File: config.mk
export PLATFORM = asap7
export DESIGN_NAME = prestep_coeff_engine
export DESIGN_NICKNAME = d
export VERILOG_FILES = /design/src/rtl/prestep_pkg.sv /design/src/rtl/prestep_lane.sv /design/src/rtl/prestep_coeff_engine.sv
export SDC_FILE = /design/constraint.sdc
export NUM_CORES = 2
export LEC_CHECK = 0
export ABC_CLOCK_PERIOD_IN_PS = 4530
export BUFFER_PORTS_ARGS = -buffer_cell BUFx2_ASAP7_75t_R
export CORE_AREA = 1 1 67.6 67.8
export CORNER = BC
export DETAILED_ROUTE_END_ITERATION = 12
export DIE_AREA = 0 0 68.6 68.8
export PLACE_DENSITY = 0.59
export SETUP_SLACK_MARGIN = 40.0
export SYNTH_ARGS = -nofsm -noshare
export SYNTH_HDL_FRONTEND = slang
export SYNTH_SLANG_ARGS = --single-unit
File: constraint.sdc
# times in ps, capacitances in fF
create_clock -name clk -period 4530 [get_ports clk]
set_input_delay 906 -clock clk [delete_from_list [all_inputs] [get_ports clk]]
set_output_delay 906 -clock clk [all_outputs]
set_load 5 [all_outputs]
File: src/rtl/prestep_pkg.sv
// Shared types and helpers for the pre-step coefficient engine.
package prestep_pkg;

  typedef enum logic [1:0] {
    IDLE = 2'd0,
    RUN  = 2'd1,
    DONE = 2'd2
  } state_e;

  typedef enum logic {
    ACCUM = 1'b0,
    MASK  = 1'b1
  } mode_e;

  localparam int SEXT_W = 64;

  function automatic int num_groups(input int cges, input int lanes);
    return (cges + lanes - 1) / lanes;
  endfunction

  // Sign-extend the low 'bits' bits of v across the full helper width.
  function automatic logic [SEXT_W-1:0] sext_to_max(input logic [SEXT_W-1:0] v, input int bits);
    logic signed [SEXT_W-1:0] t;
    t = $signed(v << (SEXT_W - bits));
    return t >>> (SEXT_W - bits);
  endfunction

endpackage

File: src/rtl/prestep_lane.sv
// Combinational LANES-wide coefficient chain: one group per RUN cycle.
module prestep_lane
  import prestep_pkg::*;
#(
  parameter int LANES = 8,
  parameter int MAX   = 38
) (
  input  logic [MAX-1:0]            sum_i,
  input  logic [MAX-1:0]            delta_i,
  input  logic [LANES-1:0]          flag_i,
  input  logic                      mode_i,
  input  logic [LANES-1:0]          lane_vld_i,
  output logic [LANES-1:0][MAX-1:0] res_o,
  output logic [MAX-1:0]            carry_o
);

  logic [LANES:0][MAX-1:0] chain;

  assign chain[0] = sum_i;

  for (genvar j = 0; j < LANES; j++) begin : g_lane
    logic [MAX-1:0] addend;
    assign addend      = flag_i[j] ? delta_i : '0;
    // Gated lanes pass the sum through untouched.
    assign chain[j+1]  = lane_vld_i[j] ? chain[j] + addend : chain[j];
    assign res_o[j]    = (mode_i == MASK) ? addend : chain[j+1];
  end

  assign carry_o = chain[LANES];

endmodule

File: src/rtl/prestep_coeff_engine.sv
// Multi-cycle pre-step coefficient engine (ACCUM / MASK), LANES coefficients per cycle.
// Optional PRESTEP_ABORT_EN adds an abort input that cancels a run in progress.
module prestep_coeff_engine
  import prestep_pkg::*;
#(
  parameter int BITS  = 32,
  parameter int CGES  = 49,
  parameter int LANES = 8,
  parameter int MAX   = $clog2(CGES) + BITS
) (
  input  logic             clk,
  input  logic             reset_n,
  input  logic             start,
  input  logic             mode,
  input  logic [BITS-1:0]  seed,
  input  logic [BITS-1:0]  delta,
  input  logic [CGES-1:1]  cges,
`ifdef PRESTEP_ABORT_EN
  input  logic             abort,
`endif
  output logic             busy,
  output logic             done,
  output logic             coeff_valid,
  output logic [MAX-1:0]   coeff [CGES-1:0]
);

  localparam int G    = num_groups(CGES, LANES);
  localparam int GW   = $clog2(G + 1);
  localparam int PADW = G * LANES;

  state_e                   state_q, state_d;
  logic [GW-1:0]            grp_q, grp_d;
  mode_e                    mode_q;
  logic [BITS-1:0]          seed_q, delta_q;
  logic [CGES-1:1]          cges_q;
  logic [MAX-1:0]           sum_q;
  logic [LANES-1:0][MAX-1:0] res_q;
  logic [GW-1:0]            wr_grp_q;
  logic                     wr_vld_q;
  logic                     coeff_valid_q;
  logic [MAX-1:0]           coeff_q [CGES-1:0];

  logic                     accept, compute, abort_w, wr_en;
  logic [MAX-1:0]           seed_x, delta_x, sum_in;
  logic [PADW-1:0]          flags_pad;
  logic [LANES-1:0]         flag_slice, lane_vld;
  logic [LANES-1:0][MAX-1:0] lane_res;
  logic [MAX-1:0]           lane_carry;

`ifdef PRESTEP_ABORT_EN
  assign abort_w = abort;
`else
  assign abort_w = 1'b0;
`endif

  always_comb begin
    state_d = state_q;
    grp_d   = grp_q;
    accept  = 1'b0;
    compute = 1'b0;
    case (state_q)
      IDLE: begin
        if (start) begin
          state_d = RUN;
          grp_d   = '0;
          accept  = 1'b1;
        end
      end
      RUN: begin
        if (abort_w) begin
          state_d = IDLE;
          grp_d   = '0;
        end else if (grp_q == GW'(G)) begin
          // Drain cycle: the last group's registered results land this edge.
          state_d = DONE;
          grp_d   = '0;
        end else begin
          compute = 1'b1;
          grp_d   = grp_q + 1'b1;
        end
      end
      DONE:    state_d = IDLE;
      default: state_d = IDLE;
    endcase
  end

  assign seed_x  = MAX'(sext_to_max(SEXT_W'(seed_q), BITS));
  assign delta_x = MAX'(sext_to_max(SEXT_W'(delta_q), BITS));
  assign sum_in  = (grp_q == '0) ? seed_x : sum_q;

  // Index 0 has no flag; it always takes the seed.
  assign flags_pad = PADW'({cges_q, 1'b0});

  always_comb begin
    flag_slice = '0;
    lane_vld   = '0;
    for (int g = 0; g < G; g++) begin
      if (grp_q == GW'(g)) begin
        flag_slice = flags_pad[g*LANES +: LANES];
        for (int j = 0; j < LANES; j++) lane_vld[j] = (g * LANES + j < CGES);
      end
    end
  end

  prestep_lane #(
    .LANES (LANES),
    .MAX   (MAX)
  ) u_lane (
    .sum_i      (sum_in),
    .delta_i    (delta_x),
    .flag_i     (flag_slice),
    .mode_i     (mode_q),
    .lane_vld_i (lane_vld),
    .res_o      (lane_res),
    .carry_o    (lane_carry)
  );

  always_ff @(posedge clk or negedge reset_n) begin
    if (!reset_n) begin
      state_q       <= IDLE;
      grp_q         <= '0;
      mode_q        <= ACCUM;
      seed_q        <= '0;
      delta_q       <= '0;
      cges_q        <= '0;
      sum_q         <= '0;
      res_q         <= '0;
      wr_grp_q      <= '0;
      wr_vld_q      <= 1'b0;
      coeff_valid_q <= 1'b0;
    end else begin
      state_q  <= state_d;
      grp_q    <= grp_d;
      wr_vld_q <= compute;
      if (accept) begin
        mode_q        <= mode_e'(mode);
        seed_q        <= seed;
        delta_q       <= delta;
        cges_q        <= cges;
        sum_q         <= '0;
        coeff_valid_q <= 1'b0;
      end
      if (compute) begin
        res_q    <= lane_res;
        sum_q    <= lane_carry;
        wr_grp_q <= grp_q;
      end
      if (state_q == RUN && state_d == DONE) coeff_valid_q <= 1'b1;
    end
  end

  assign wr_en = wr_vld_q && !(state_q == RUN && abort_w);

  always_ff @(posedge clk or negedge reset_n) begin
    if (!reset_n) begin
      for (int k = 0; k < CGES; k++) coeff_q[k] <= '0;
    end else begin
      for (int k = 0; k < CGES; k++) begin
        if (wr_en && wr_grp_q == GW'(k / LANES))
          coeff_q[k] <= (k == 0) ? seed_x : res_q[k % LANES];
      end
    end
  end

  assign busy        = (state_q != IDLE);
  assign done        = (state_q == DONE);
  assign coeff_valid = coeff_valid_q;
  assign coeff       = coeff_q;

endmodule

## Word-level counts from Yosys, hierarchy flattened

Cells that the tools add are included.

| storage, ports and cells | value |
|---|---|
| register bits after elaboration | 2321 |
| input port bits | 116 |
| logic and storage cells | 162 |

| operators by class | value |
|---|---|
| add/sub/neg operators | 9 |
| equality and inequality tests | 17 |
| mux-type cells | 53 |
| reduce and logical (&&, ||, !) cells | 16 |

Operators with widths:

| operator | number |
|---|---|
| 38-bit 2-to-1 mux | 27 |
| 38-bit adder | 8 |
| 8-bit 2-to-1 mux | 14 |
| 3-bit == test (second input constant) | 7 |
| 3-bit by 2-bit == test with 1-bit output (second input constant) | 4 |
| 1-bit logical AND | 8 |
| 2-bit nonzero test | 4 |
| 3-bit by 1-bit == test with 1-bit output (second input constant) | 2 |
| 3-bit zero test | 2 |
| 1-bit 2-to-1 mux | 6 |
| 3-bit 2-to-1 mux | 2 |
| 3-bit case mux with 2 select lines | 1 |
| 2-bit == test (second input constant) | 2 |
| 2-bit 2-to-1 mux | 2 |
| 2-bit case mux with 2 select lines | 1 |
| 3-bit by 1-bit adder with 3-bit output (second input constant) | 1 |
| 2-bit by 1-bit == test with 1-bit output (second input constant) | 1 |
| 2-bit zero test | 1 |
| 2-bit != test (second input constant) | 1 |
| 2-bit AND reduction | 1 |

## Longest topological paths before layout

| depth | value |
|---|---|
| depth after elaboration | 26 |
| depth in mapped cells | 69 |

## Hierarchy

Synthesis repeated with hierarchy kept, for this count alone.

| second synthesis, totals | value |
|---|---|
| cell total of the unflattened synthesis | 15415 |
| area, all modules | 2069.573 µm² |

By module, submodules not included:

| module | instances | cells an instance | area each (µm²) | sequential area each (µm²) |
|---|---|---|---|---|
| prestep_coeff_engine | 1 | 9854 | 1475.452 | 879.845 |
| prestep_lane | 1 | 5561 | 594.120 | 0.000 |

## Worst setup path before layout

No wires, ideal clock.

| path | value |
|---|---|
| path kind | register -> register |
| from | register grp_q[1] |
| to | register res_q[303] in the netlist's numbering |
| arrival time | 1590.4 ps |
| required time | 4515.3 ps |
| setup slack | 2925.0 ps |
| stages on the path, launching flop included | 67 |
| period minus slack after synthesis | 1605.0 ps |
| cells stage by stage | DFFASRHQNx1 -> BUFx6f -> BUFx4f -> OR4x1 -> BUFx2 -> NAND2x1 -> BUFx2 -> BUFx2 -> NOR2x1 -> FAx1 -> INVx1 -> FAx1 -> INVx1 -> FAx1 -> FAx1 -> INVx1 -> AO21x1 -> OA211x2 -> (+31 left out) -> OR3x1 -> AND4x1 -> AO221x1 -> OA21x2 -> OA21x2 -> AO221x1 -> OA211x2 -> AO221x1 -> OR2x2 -> OA211x2 -> XNOR2x1 -> OR2x2 -> OR5x1 -> OR5x1 -> OA21x2 -> XNOR2x1 -> AO21x1 -> OA21x2 |

| on the way | value |
|---|---|
| cells in the longest elaborated chain, start to end | 25 |

RTL lines:

| what | line | text |
|---|---|---|
| start: declaration | prestep_coeff_engine.sv:32 | `logic [GW-1:0] grp_q, grp_d;` |
| start signal: assignment | prestep_coeff_engine.sv:133 | `grp_q <= grp_d;` |
| 3-bit by 1-bit == test with 1-bit output | prestep_coeff_engine.sv:98 | `if (grp_q == GW'(g)) begin` |
| 8-bit 2-to-1 mux (6 in a row) | prestep_coeff_engine.sv:98 |  |
| 38-bit 2-to-1 mux | prestep_lane.sv:23 | `assign addend = flag_i[j] ? delta_i : '0;` |
| 38-bit adder | prestep_lane.sv:25 | `assign chain[j+1] = lane_vld_i[j] ? chain[j] + addend : chain[j];` |
| 38-bit 2-to-1 mux | prestep_lane.sv:25 |  |
| 38-bit adder | prestep_lane.sv:25 |  |
| 38-bit 2-to-1 mux | prestep_lane.sv:25 |  |
| 38-bit adder | prestep_lane.sv:25 |  |
| (+4 left out) | -- |  |
| 38-bit 2-to-1 mux | prestep_lane.sv:25 |  |
| 38-bit adder | prestep_lane.sv:25 |  |
| 38-bit 2-to-1 mux | prestep_lane.sv:25 |  |
| 38-bit adder | prestep_lane.sv:25 |  |
| 38-bit 2-to-1 mux | prestep_lane.sv:25 |  |
| 38-bit adder | prestep_lane.sv:25 |  |
| 38-bit 2-to-1 mux | prestep_lane.sv:25 |  |
| 38-bit 2-to-1 mux | prestep_lane.sv:26 | `assign res_o[j] = (mode_i == MASK) ? addend : chain[j+1];` |
| end signal: assignment | prestep_coeff_engine.sv:144 | `res_q <= lane_res;` |
| end: declaration | prestep_coeff_engine.sv:37 | `logic [LANES-1:0][MAX-1:0] res_q;` |

Several ways; a longest one is shown, not always the timed one.
A chain may end at the register's enable or synchronous reset.

## Worst setup path after layout

Ends and elaborated chain as after synthesis.

==> key figures <==
Outcome
  – Status: complete, but fails checks
  – Violated checks: slew limit

CTS
  – Worst-skew pair later-pin latency: 108 ps
  – CTS tree: built
  – CTS Sinks: 2321
  – CTS Buf Count: 134
  – Root buffer selected by CTS: BUFx16f
  – Clk slew on worst S/H paths: 16 ps
  – Clk buf depth: 4
  – Post-CTS Setup Inserts: 0
  – H-Tree Level Count: 4
  – Cts hold-fix bufs: 0
  – Quantity of gates resized following cts: 0

Critical path
  – CP max FO: 32
  – CP max stage delay: 115 ps
  – Worst EP required: 4617 ps
  – CP startpoint kind: register
  – Crit-path slowest cell: DFFASRHQNx1
  – Worst Setup Path Type: reg -> reg
  – CP delay by family, top: compound AO/OA/AOI/OAI gates
  – CP bufs+invs: 4
  – Setup crit end kind: register
  – Arrival time at the worst endpoint: 2011 ps

Synth
  – Post-synth cell types: 53
  – #FFs+latches synth: 2321
  – Area of the mapped netlist: 1840 sq um
  – Fraction of registers with async set/reset: 100%
  – Sequential area share after synthesis: 47.9%
  – Instance count of the mapped netlist: 13035
  – Synth area leaders: DFFASRHQNx1 (48%), OA21x2 (11%), NAND2x1 (10%)
  – Synthesis Warnings: 1
  – Area leader, netlist: DFFASRHQNx1
  – Mean Syn Cell Area: 0.141 sq um
  – Share of the synthesized area in the top cell type: 47.9%
  – Ys flop type: DFFASRHQNx1

Routing
  – DRT Wirelength: 59.0 mm
  – Total iterations of the first detailed-routing run: 6
  – WL M3: 27.4 mm
  – DRC: 0
  – WL/cell: 3.39 um
  – Vias: 134111
  – Antenna-violating nets left: 0
  – M4 Wirelength: 7.62 mm
  – WL M2: 21.9 mm
  – DR iter-0 viols: 3338
  – Via density: 7.70

Floorplanning
  – Die W: 68.6 um
  – Site Rows: 247
  – # IOs: 1981
  – Die ar.: 4720 sq um
  – Core ar.: 4440 sq um
  – Initial Util: 41.4%
  – Die Ht: 68.8 um

Cells and area
  – Final instance area: 2120 sq um
  – Most frequent cells in the layout: DFFASRHQNx1 (2321), TIEHIx1 (2321), NAND2x1 (2115), INVx1 (2062), OA21x2 (2061)
  – Share of layout cells above drive strength 1: 36.6%
  – Diode count: 0
  – Post-layout util: 47.8%
  – Layout Area Growth over Synthesis: 15.3%
  – Nets@finish: 16698

Min path
  – Hold Crit Class: reg -> reg

STA
  – Slew at the pin with the worst max-slew slack: 331 ps
  – Fin Clk Skew: 14.2 ps
  – Slew headroom: -3.34%
  – Fin. max-slew vios: 25
  – Setup violations, final: 0
  – Period utilization: 42.5%
  – FMAX: 520 MHz
  – Unrepaired setup endpoints after global routing: false
  – Fin Setup TNS: 0 ps
  – Final hold violation count: 0
  – Final Critical Period: 1924 ps

Global route
  – Largest net degree at the start of global routing: 153
  – First-pass GRT wire length: 79.9 mm
  – Tot GR Track Use: 14.3%
  – Vias in the first global route: 108852
  – GRT overflow: 0

Run
  – Max-cap viol count: 0

Placed design
  – Routability cong.: 0.623
  – IO Port Bufs: 1980
  – DP Wirelength: 44.9 mm
  – DP Area: 2040 sq um
## final cells by class
| cell class | instances | area (sq um) |
|---|---|---|
| inverter | 2067 | 90.5 |
| tap | 743 | 21.7 |
| clock inverter | 40 | 6.07 |
| timing repair buffer | 2138 | 161 |
| sequential | 2321 | 880 |
| tie | 2321 | 102 |
| fill | 23839 | 2320 |
| clock buffer | 200 | 68.8 |
| multi-input combinational | 7581 | 790 |
## Yosys cell counts (all sizes together), types with 21 or more instances
cell,n
AOI211,33
OAI22,35
OAI21,62
OA22,26
AND3,108
NOR2,189
AO211,21
OA211,309
AND2,255
OR2,271
MAJ,158
NAND2,2115
AO21,471
AO32,32
AND4,53
INV,2067
BUF,1065
NAND3,25
OR3,261
XNOR2,422
AOI21,302
OR4,58
XOR2,135
DFFASRHQN,2321
OA21,2061
AO221,52
## sequential cells by signal, indices dropped and copies added (netlist names)
register	cells
cges_q	48
coeff	1856
coeff_valid	1
delta_q	32
grp_q	3
mode_q	1
res_q	304
seed_q	32
state_q	2
sum_q	38
wr_grp_q	3
wr_vld_q	1
## worst register-to-register path: cells and delay by family (launching register included)
kind / cells / stage delay [ps]
AO/OA/AOI/OAI: 30 / 757
flip-flops: 1 / 115
buffers and inverters: 4 / 113
XOR/XNOR: 4 / 92
adder cells (fa/ha/maj): 8 / 335
AND/OR/NAND/NOR: 15 / 493
## metrics by stage
step | setup WS, ps | std cells | hold WS (ps)
detailed placement | 2645 | 17169 | 41.8
CTS | 2637 | 17409 | 42.1
finish | 2606 | 17411 | 42.8
global placement | 2655 | 17169 | 41.9
floorplan | 2925 | 15355 | 37.3
global route | 2560 | 17411 | 42.8
## worst paths after layout
check	slack, ps	depth (start not counted)	startpoint	end
min in group asynchronous	805	1	reset_n	coeff[1618]$_DFFE_PN0P_
setup reg to reg	2606	61	grp_q[1]$_DFFE_PN0P_	res_q[303]$_DFFE_PN0P_
hold / removal	43	1	sum_q[4]$_DFFE_PN0P_	sum_q[4]$_DFFE_PN0P_
max in group asynchronous	3229	6	reset_n	coeff[537]$_DFFE_PN0P_
setup / recovery	2606	61	grp_q[1]$_DFFE_PN0P_	res_q[303]$_DFFE_PN0P_
hold reg to reg	43	1	sum_q[4]$_DFFE_PN0P_	sum_q[4]$_DFFE_PN0P_
## metal layers
metal  vias up  share of wire, %  GRT usage [%]
M2       77722                37           33.6
M1       45809                 -              -
M7           -                 0              0
M6           2             0.022              0
M4        1501                13           6.41
M3        9041                46           27.9
M5          36               3.6           2.86
## cells by family (layout without fill, tap and decap cells)
group,after synthesis,in the layout,synth area share (%)
AOI/OAI and AO/OA,3488,3488,20.5
xor gates and xnor gates,557,557,4.87
adders and majority gates,176,176,1.33
buffers and inverters,3132,4445,9.18
DFF,2321,2321,47.9
other,1,2321,0.00238
and+or+nand+nor,3360,3360,16.3
Power is left out: the tool's default activity adds up to more than one toggle a clock period on the data nets, which glitch-free logic cannot reach.
